<file path="config.mk">
export PLATFORM = asap7
export DESIGN_NAME = mem_port_arbiter
export DESIGN_NICKNAME = d
export VERILOG_FILES = /design/src/rtl/mem_port_arbiter.sv
export SDC_FILE = /design/constraint.sdc
export NUM_CORES = 1
export LEC_CHECK = 0
export BUFFER_PORTS_ARGS = -buffer_cell BUFx2_ASAP7_75t_R
export CAP_MARGIN = 10
export CORE_UTILIZATION = 46
export CORNER = BC
export CTS_BUF_LIST = BUFx2_ASAP7_75t_R
export CTS_CLUSTER_DIAMETER = 10
export CTS_CLUSTER_SIZE = 20
export DETAILED_ROUTE_END_ITERATION = 10
export PLACE_DENSITY = 0.76
export SETUP_SLACK_MARGIN = 10.0
export SLEW_MARGIN = 20
export SYNTH_ARGS = -nofsm -noshare
export SYNTH_HDL_FRONTEND = slang
export SYNTH_SLANG_ARGS = --single-unit
export TNS_END_PERCENT = 100
</file>
<file path="constraint.sdc">
# times in ps, capacitances in fF
create_clock -name Clk -period 190 [get_ports Clk]
set_clock_uncertainty 20 [all_clocks]
set_input_delay 9.5 -clock Clk [delete_from_list [all_inputs] [get_ports Clk]]
set_output_delay 9.5 -clock Clk [all_outputs]
set_load 3 [all_outputs]
</file>
<file path="src/rtl/mem_port_arbiter.sv">
// Arbitrates one single-ported, variable-latency memory between the fetch port and the data port.
// Data has priority, a streak limiter guarantees fetch progress, and a timeout aborts dead transactions.
module mem_port_arbiter #(
  parameter int WORD_SIZE    = 16,
  parameter int MAX_D_STREAK = 4,
  parameter int TIMEOUT      = 255
) (
  input  logic                 Clk,
  input  logic                 Reset_N,
  input  logic                 i_req,
  input  logic [WORD_SIZE-1:0] i_addr,
  output logic [WORD_SIZE-1:0] i_data,
  output logic                 i_ready,
  input  logic                 d_read,
  input  logic                 d_write,
  input  logic [WORD_SIZE-1:0] d_addr,
  input  logic [WORD_SIZE-1:0] d_wdata,
  output logic [WORD_SIZE-1:0] d_rdata,
  output logic                 d_ready,
  output logic                 mem_req,
  output logic                 mem_we,
  output logic [WORD_SIZE-1:0] mem_addr,
  output logic [WORD_SIZE-1:0] mem_wdata,
  input  logic [WORD_SIZE-1:0] mem_rdata,
  input  logic                 mem_ack,
  output logic                 bus_err
);

  localparam int SW = (MAX_D_STREAK < 1) ? 1 : $clog2(MAX_D_STREAK + 1);
  localparam logic [SW-1:0] STREAK_MAX = SW'(MAX_D_STREAK);
  localparam logic [7:0]    TMO_LIMIT  = 8'(TIMEOUT);

  typedef enum logic [1:0] {IDLE, I_BUSY, D_BUSY} state_t;

  state_t               state_reg, state_next;
  logic [SW-1:0]        streak_reg, streak_next;
  logic [7:0]           tmo_reg, tmo_next;
  logic                 mem_req_reg, mem_req_next;
  logic                 mem_we_reg, mem_we_next;
  logic [WORD_SIZE-1:0] mem_addr_reg, mem_addr_next;
  logic [WORD_SIZE-1:0] mem_wdata_reg, mem_wdata_next;
  logic [WORD_SIZE-1:0] i_data_reg, i_data_next;
  logic [WORD_SIZE-1:0] d_rdata_reg, d_rdata_next;
  logic                 i_ready_reg, i_ready_next;
  logic                 d_ready_reg, d_ready_next;
  logic                 bus_err_reg, bus_err_next;

  logic                 d_elig, i_elig, fetch_turn;
  logic [7:0]           tmo_inc;
  logic [WORD_SIZE-1:0] rd_word;

  // A requester whose ready pulse is showing this cycle is still holding its level request; mask it.
  assign d_elig     = (d_read | d_write) & ~d_ready_reg;
  assign i_elig     = i_req & ~i_ready_reg;
  assign fetch_turn = i_elig && (streak_reg == STREAK_MAX);
  assign tmo_inc    = tmo_reg + 8'd1;

  always_comb begin
    state_next     = state_reg;
    streak_next    = streak_reg;
    tmo_next       = tmo_reg;
    mem_req_next   = mem_req_reg;
    mem_we_next    = mem_we_reg;
    mem_addr_next  = mem_addr_reg;
    mem_wdata_next = mem_wdata_reg;
    i_data_next    = i_data_reg;
    d_rdata_next   = d_rdata_reg;
    i_ready_next   = 1'b0;
    d_ready_next   = 1'b0;
    bus_err_next   = bus_err_reg;
    rd_word        = '0;

    case (state_reg)
      IDLE: begin
        if (d_elig && !fetch_turn) begin
          state_next     = D_BUSY;
          mem_req_next   = 1'b1;
          mem_we_next    = d_write;
          mem_addr_next  = d_addr;
          mem_wdata_next = d_write ? d_wdata : '0;
          tmo_next       = '0;
          if (!i_elig)
            streak_next = '0;
          else if (streak_reg != STREAK_MAX)
            streak_next = streak_reg + SW'(1);
        end else if (i_elig) begin
          state_next     = I_BUSY;
          mem_req_next   = 1'b1;
          mem_we_next    = 1'b0;
          mem_addr_next  = i_addr;
          mem_wdata_next = '0;
          tmo_next       = '0;
          streak_next    = '0;
        end
      end

      I_BUSY, D_BUSY: begin
        if (mem_ack || (tmo_inc == TMO_LIMIT)) begin
          // An aborted transaction still releases its requester, with zero data.
          rd_word      = mem_ack ? mem_rdata : '0;
          bus_err_next = bus_err_reg | ~mem_ack;
          mem_req_next = 1'b0;
          state_next   = IDLE;
          if (state_reg == I_BUSY) begin
            i_data_next  = rd_word;
            i_ready_next = 1'b1;
          end else begin
            d_rdata_next = mem_we_reg ? '0 : rd_word;
            d_ready_next = 1'b1;
          end
        end else begin
          tmo_next = tmo_inc;
        end
      end

      default: state_next = IDLE;
    endcase
  end

  always_ff @(posedge Clk or negedge Reset_N) begin
    if (!Reset_N) begin
      state_reg     <= IDLE;
      streak_reg    <= '0;
      tmo_reg       <= '0;
      mem_req_reg   <= 1'b0;
      mem_we_reg    <= 1'b0;
      mem_addr_reg  <= '0;
      mem_wdata_reg <= '0;
      i_data_reg    <= '0;
      d_rdata_reg   <= '0;
      i_ready_reg   <= 1'b0;
      d_ready_reg   <= 1'b0;
      bus_err_reg   <= 1'b0;
    end else begin
      state_reg     <= state_next;
      streak_reg    <= streak_next;
      tmo_reg       <= tmo_next;
      mem_req_reg   <= mem_req_next;
      mem_we_reg    <= mem_we_next;
      mem_addr_reg  <= mem_addr_next;
      mem_wdata_reg <= mem_wdata_next;
      i_data_reg    <= i_data_next;
      d_rdata_reg   <= d_rdata_next;
      i_ready_reg   <= i_ready_next;
      d_ready_reg   <= d_ready_next;
      bus_err_reg   <= bus_err_next;
    end
  end

  assign mem_req   = mem_req_reg;
  assign mem_we    = mem_we_reg;
  assign mem_addr  = mem_addr_reg;
  assign mem_wdata = mem_wdata_reg;
  assign i_data    = i_data_reg;
  assign d_rdata   = d_rdata_reg;
  assign i_ready   = i_ready_reg;
  assign d_ready   = d_ready_reg;
  assign bus_err   = bus_err_reg;

endmodule

</file>
==> flow_summary_export.csv <==
group,metric,value,unit
sta,maxSlewViolCount,0,
sta,fin_crit,203,ps
worst_hold_path,whs_path_depth,8,
flow_run,max-cap-violations,0,
status,status,"finished with violations",
sta,whs,-2.80,ps
drt,routedWlPerCell,2.13,um
layout,drive_gt1_frac,0.603,
worst_setup_path,path_cells,"AND4x2, BUFx6f, BUFx3, AOI211x1, AOI211x1, AOI21x1",
synthesis,syn_area,60.8,um^2
drt,drc,0,
place,place_area,78.0,um^2
worst_setup_path,worst-path-max-fanout,8,
synthesis,avgSynthCellArea,0.156,um^2
worst_setup_path,rr_worst_depth,6,
worst_setup_path,r2r_start,"streak_reg[0]$_DFFE_PN0P_",
synthesis,synth_compound_area_frac,0.285,
drt,dr_total_vias,6779,
cts,tritoncts,"done",
layout,areaGrowthSynthToFinish,73.6,%
synthesis,synth_comb_area_leader,"compound AO/OA/AOI/OAI gates",
die,rows,42,
sta,min_period_over_period,1.07,
sta,rsz0062_at_grt,"true",
cts,clk_pin_slew,33,ps
die,start_util,0.468,
worst_setup_path,crit_required,212,ps
cts,cts_root_buf,"BUFx2",
power_and_ir_drop,leakage,51.1,nW
drt,routed_wl,2240,um
global_route,grtUsageTotal,0.112,
global_route,gr-total-overflow,0,
synthesis,yosys.area.top_type,"DFFASRHQNx1",
synthesis,synth.area.top_cells,"DFFASRHQNx1, AOI211x1, INVx1, AO22x1, AOI21x1",
synthesis,synthCells,391,
synthesis,synth_most_common_cell,"INVx1",
power_and_ir_drop,irDropWorstVdd,12.9,mV
sta,hold_viol,2,
die,pin_count,139,
synthesis,synthArstFlopShare,1.00,
drt,ant_nets,0,
cts,cts_max_path_buffers,2,
synthesis,synthSimpleGateAreaFrac,0.0815,
worst_setup_path,startpoint_type,"flip-flop",
synthesis,synth_ff_type,"DFFASRHQNx1",
power_and_ir_drop,power_density,35100,nW/um^2
synthesis,ys_seq_area_frac,0.511,
die,die_area,182,um^2
worst_hold_path,hp-class,"input pin to flip-flop",
cts,cts_sinks,82,
layout,instances_no_fill,1052,
sta,fmax,4.93,GHz
place,dp_cells,703,
synthesis,synth_seq_cells,82,
worst_setup_path,worst-setup-path-type,"flip-flop to flip-flop",
global_route,grt_start_max_net_pins,26,
synthesis,synth_top_area_frac,0.511,
worst_setup_path,reg2reg_slack,-13,ps
cts,htree_levels,3,
die,die_x,13.5,um
global_route,grt_pass1_wl,2610,um
worst_setup_path,critPathSlowestCell,"DFFASRHQNx1",
sta,setup_viol,47,
die,core,130,um^2
worst_hold_path,holdCritStartpoint,"d_addr[0]",
worst_setup_path,crit_top_cell,"AOI211x1",
worst_setup_path,reg2reg_to,"mem_addr[14]$_DFFE_PN0P_",
drt,dr.pass1.iters,4,
drt,drtIter0Drc,153,
cts,cts_made_buffers,9,
power_and_ir_drop,power,3.70,mW
worst_setup_path,crit_arrival,225,ps
status,violations,"hold timing, setup timing",
layout,post-route-util,0.813,
drt,via_per_inst,6.44,
synthesis,ys_top_cells_by_count,"INVx1, DFFASRHQNx1, AOI211x1",
sta,maxSlewHeadroom,0.818,
global_route,grt_pass1_vias,5411,
layout,fin_nets,1033,
synthesis,synth_xor_area_frac,0.00791,
cts,clk_latency,50,ps
sta,tightest_slew,58.2,ps
synthesis,yosys_warnings,1,
place,gp_congestion,0.556,
layout,num_antenna_cells,0,
worst_setup_path,end_kind,"flip-flop",
place,io_buffers,138,
layout,finalInstanceArea,106,um^2
synthesis,synth_cell_type_count,34,
worst_setup_path,critPathMaxStageDelay,52,ps
place,dp_hpwl,1020,um
worst_hold_path,holdPathEnd,"mem_addr[0]$_DFFE_PN0P_",
die,fp.dieH,13.5,um
sta,fin_ws,-13.0,ps
synthesis,synthAdderAreaFrac,0,
-- area by class of cell --
type,count,area [um^2]
Fill cell,430,24.3
Tie cell,82,3.59
Timing Repair Buffer,502,38.8
Inverter,100,4.46
Clock buffer,11,0.802
Sequential cell,82,31.1
Tap cell,84,2.45
Multi-Input combinational cell,186,24.1
Clock inverter,5,0.306
-- where the power goes --
group,internal [mW],switching [mW],total (mW)
sequential,0.998,0.152,1.15
clock,0.0868,0.229,0.315
combinational,1.03,1.21,2.24
total,2.12,1.59,3.70
-- repair_timing --
action | 4_1_cts | 5_1_grt
gates resized for setup | 32 | 25
endpoints found under the hold margin | 150 | 44
pin swaps | 18 | 21
hold buffers | 149 | 155
cloned | 6 | 6
setup buffers | 14 | 4
setup endpoints to repair | 81 | 81
-- worst max-delay path by stage --
stage | from | endpoint | slack (ps) | depth (start not counted)
2_1_floorplan | streak_reg[1]$_DFFE_PN0P_ | mem_addr[10]$_DFFE_PN0P_ | -13 | 7
3_3_place_gp | tmo_reg[4]$_DFFE_PN0P_ | i_data[4]$_DFFE_PN0P_ | 0.5 | 4
3_5_place_dp | state_reg[0]$_DFFE_PN0P_ | tmo_reg[1]$_DFFE_PN0P_ | -3 | 4
4_1_cts | tmo_reg[4]$_DFFE_PN0P_ | i_data[5]$_DFFE_PN0P_ | -4 | 4
5_1_grt | streak_reg[0]$_DFFE_PN0P_ | mem_addr[14]$_DFFE_PN0P_ | -16 | 6
6_report | streak_reg[0]$_DFFE_PN0P_ | mem_addr[14]$_DFFE_PN0P_ | -13 | 6
-- worst max-delay path, delay by kind of cell, from the launching register on --
kind	cells	cell delay [ps]
flip-flops	1	52
AO/OA/AOI/OAI	3	53
AND/OR/NAND/NOR	1	32
buffers and inverters	2	34
-- routing by layer --
metal / part of all wire / wire (um) / track usage / up-vias
M5: 0.045 / 101 / 0.0295 / 0
M3: 0.53 / 1190 / 0.237 / 714
M2: 0.28 / 633 / 0.240 / 3563
M1: - / - / - / 2400
M4: 0.14 / 315 / 0.0391 / 102
M7: 0 / 0 / 0 / -
M6: 0 / 0 / 0 / 0
-- layout by cell type, fill, tap and decap left out, drive strengths merged, types with 5 or more instances in the layout --
master / instances
BUF: 513
INV: 105
DFFASRHQN: 82
TIEHI: 82
AOI211: 32
AO22: 32
AO21: 25
AOI21: 20
AND5: 17
OR3: 11
AND2: 6
OA21: 5
AND3: 5
-- stage by stage --
step | setup TNS (ps) | worst slack (ps)
after floorplan | -227 | -13.0
after global placement | 0 | 0.529
after detailed placement | -14.8 | -2.57
after CTS | -128 | -4.33
after global routing | -276 | -16.0
final | -183 | -13.0
-- cells by family (layout without fill, tap and decap cells) --
group | after synthesis | count (layout)
DFF | 82 | 82
AOI/OAI and AO/OA | 129 | 130
buffers and inverters | 127 | 618
xor gates and xnor gates | 3 | 3
other | 1 | 82
and+or+nand+nor | 49 | 53
Power figures use the tool's default switching activity.
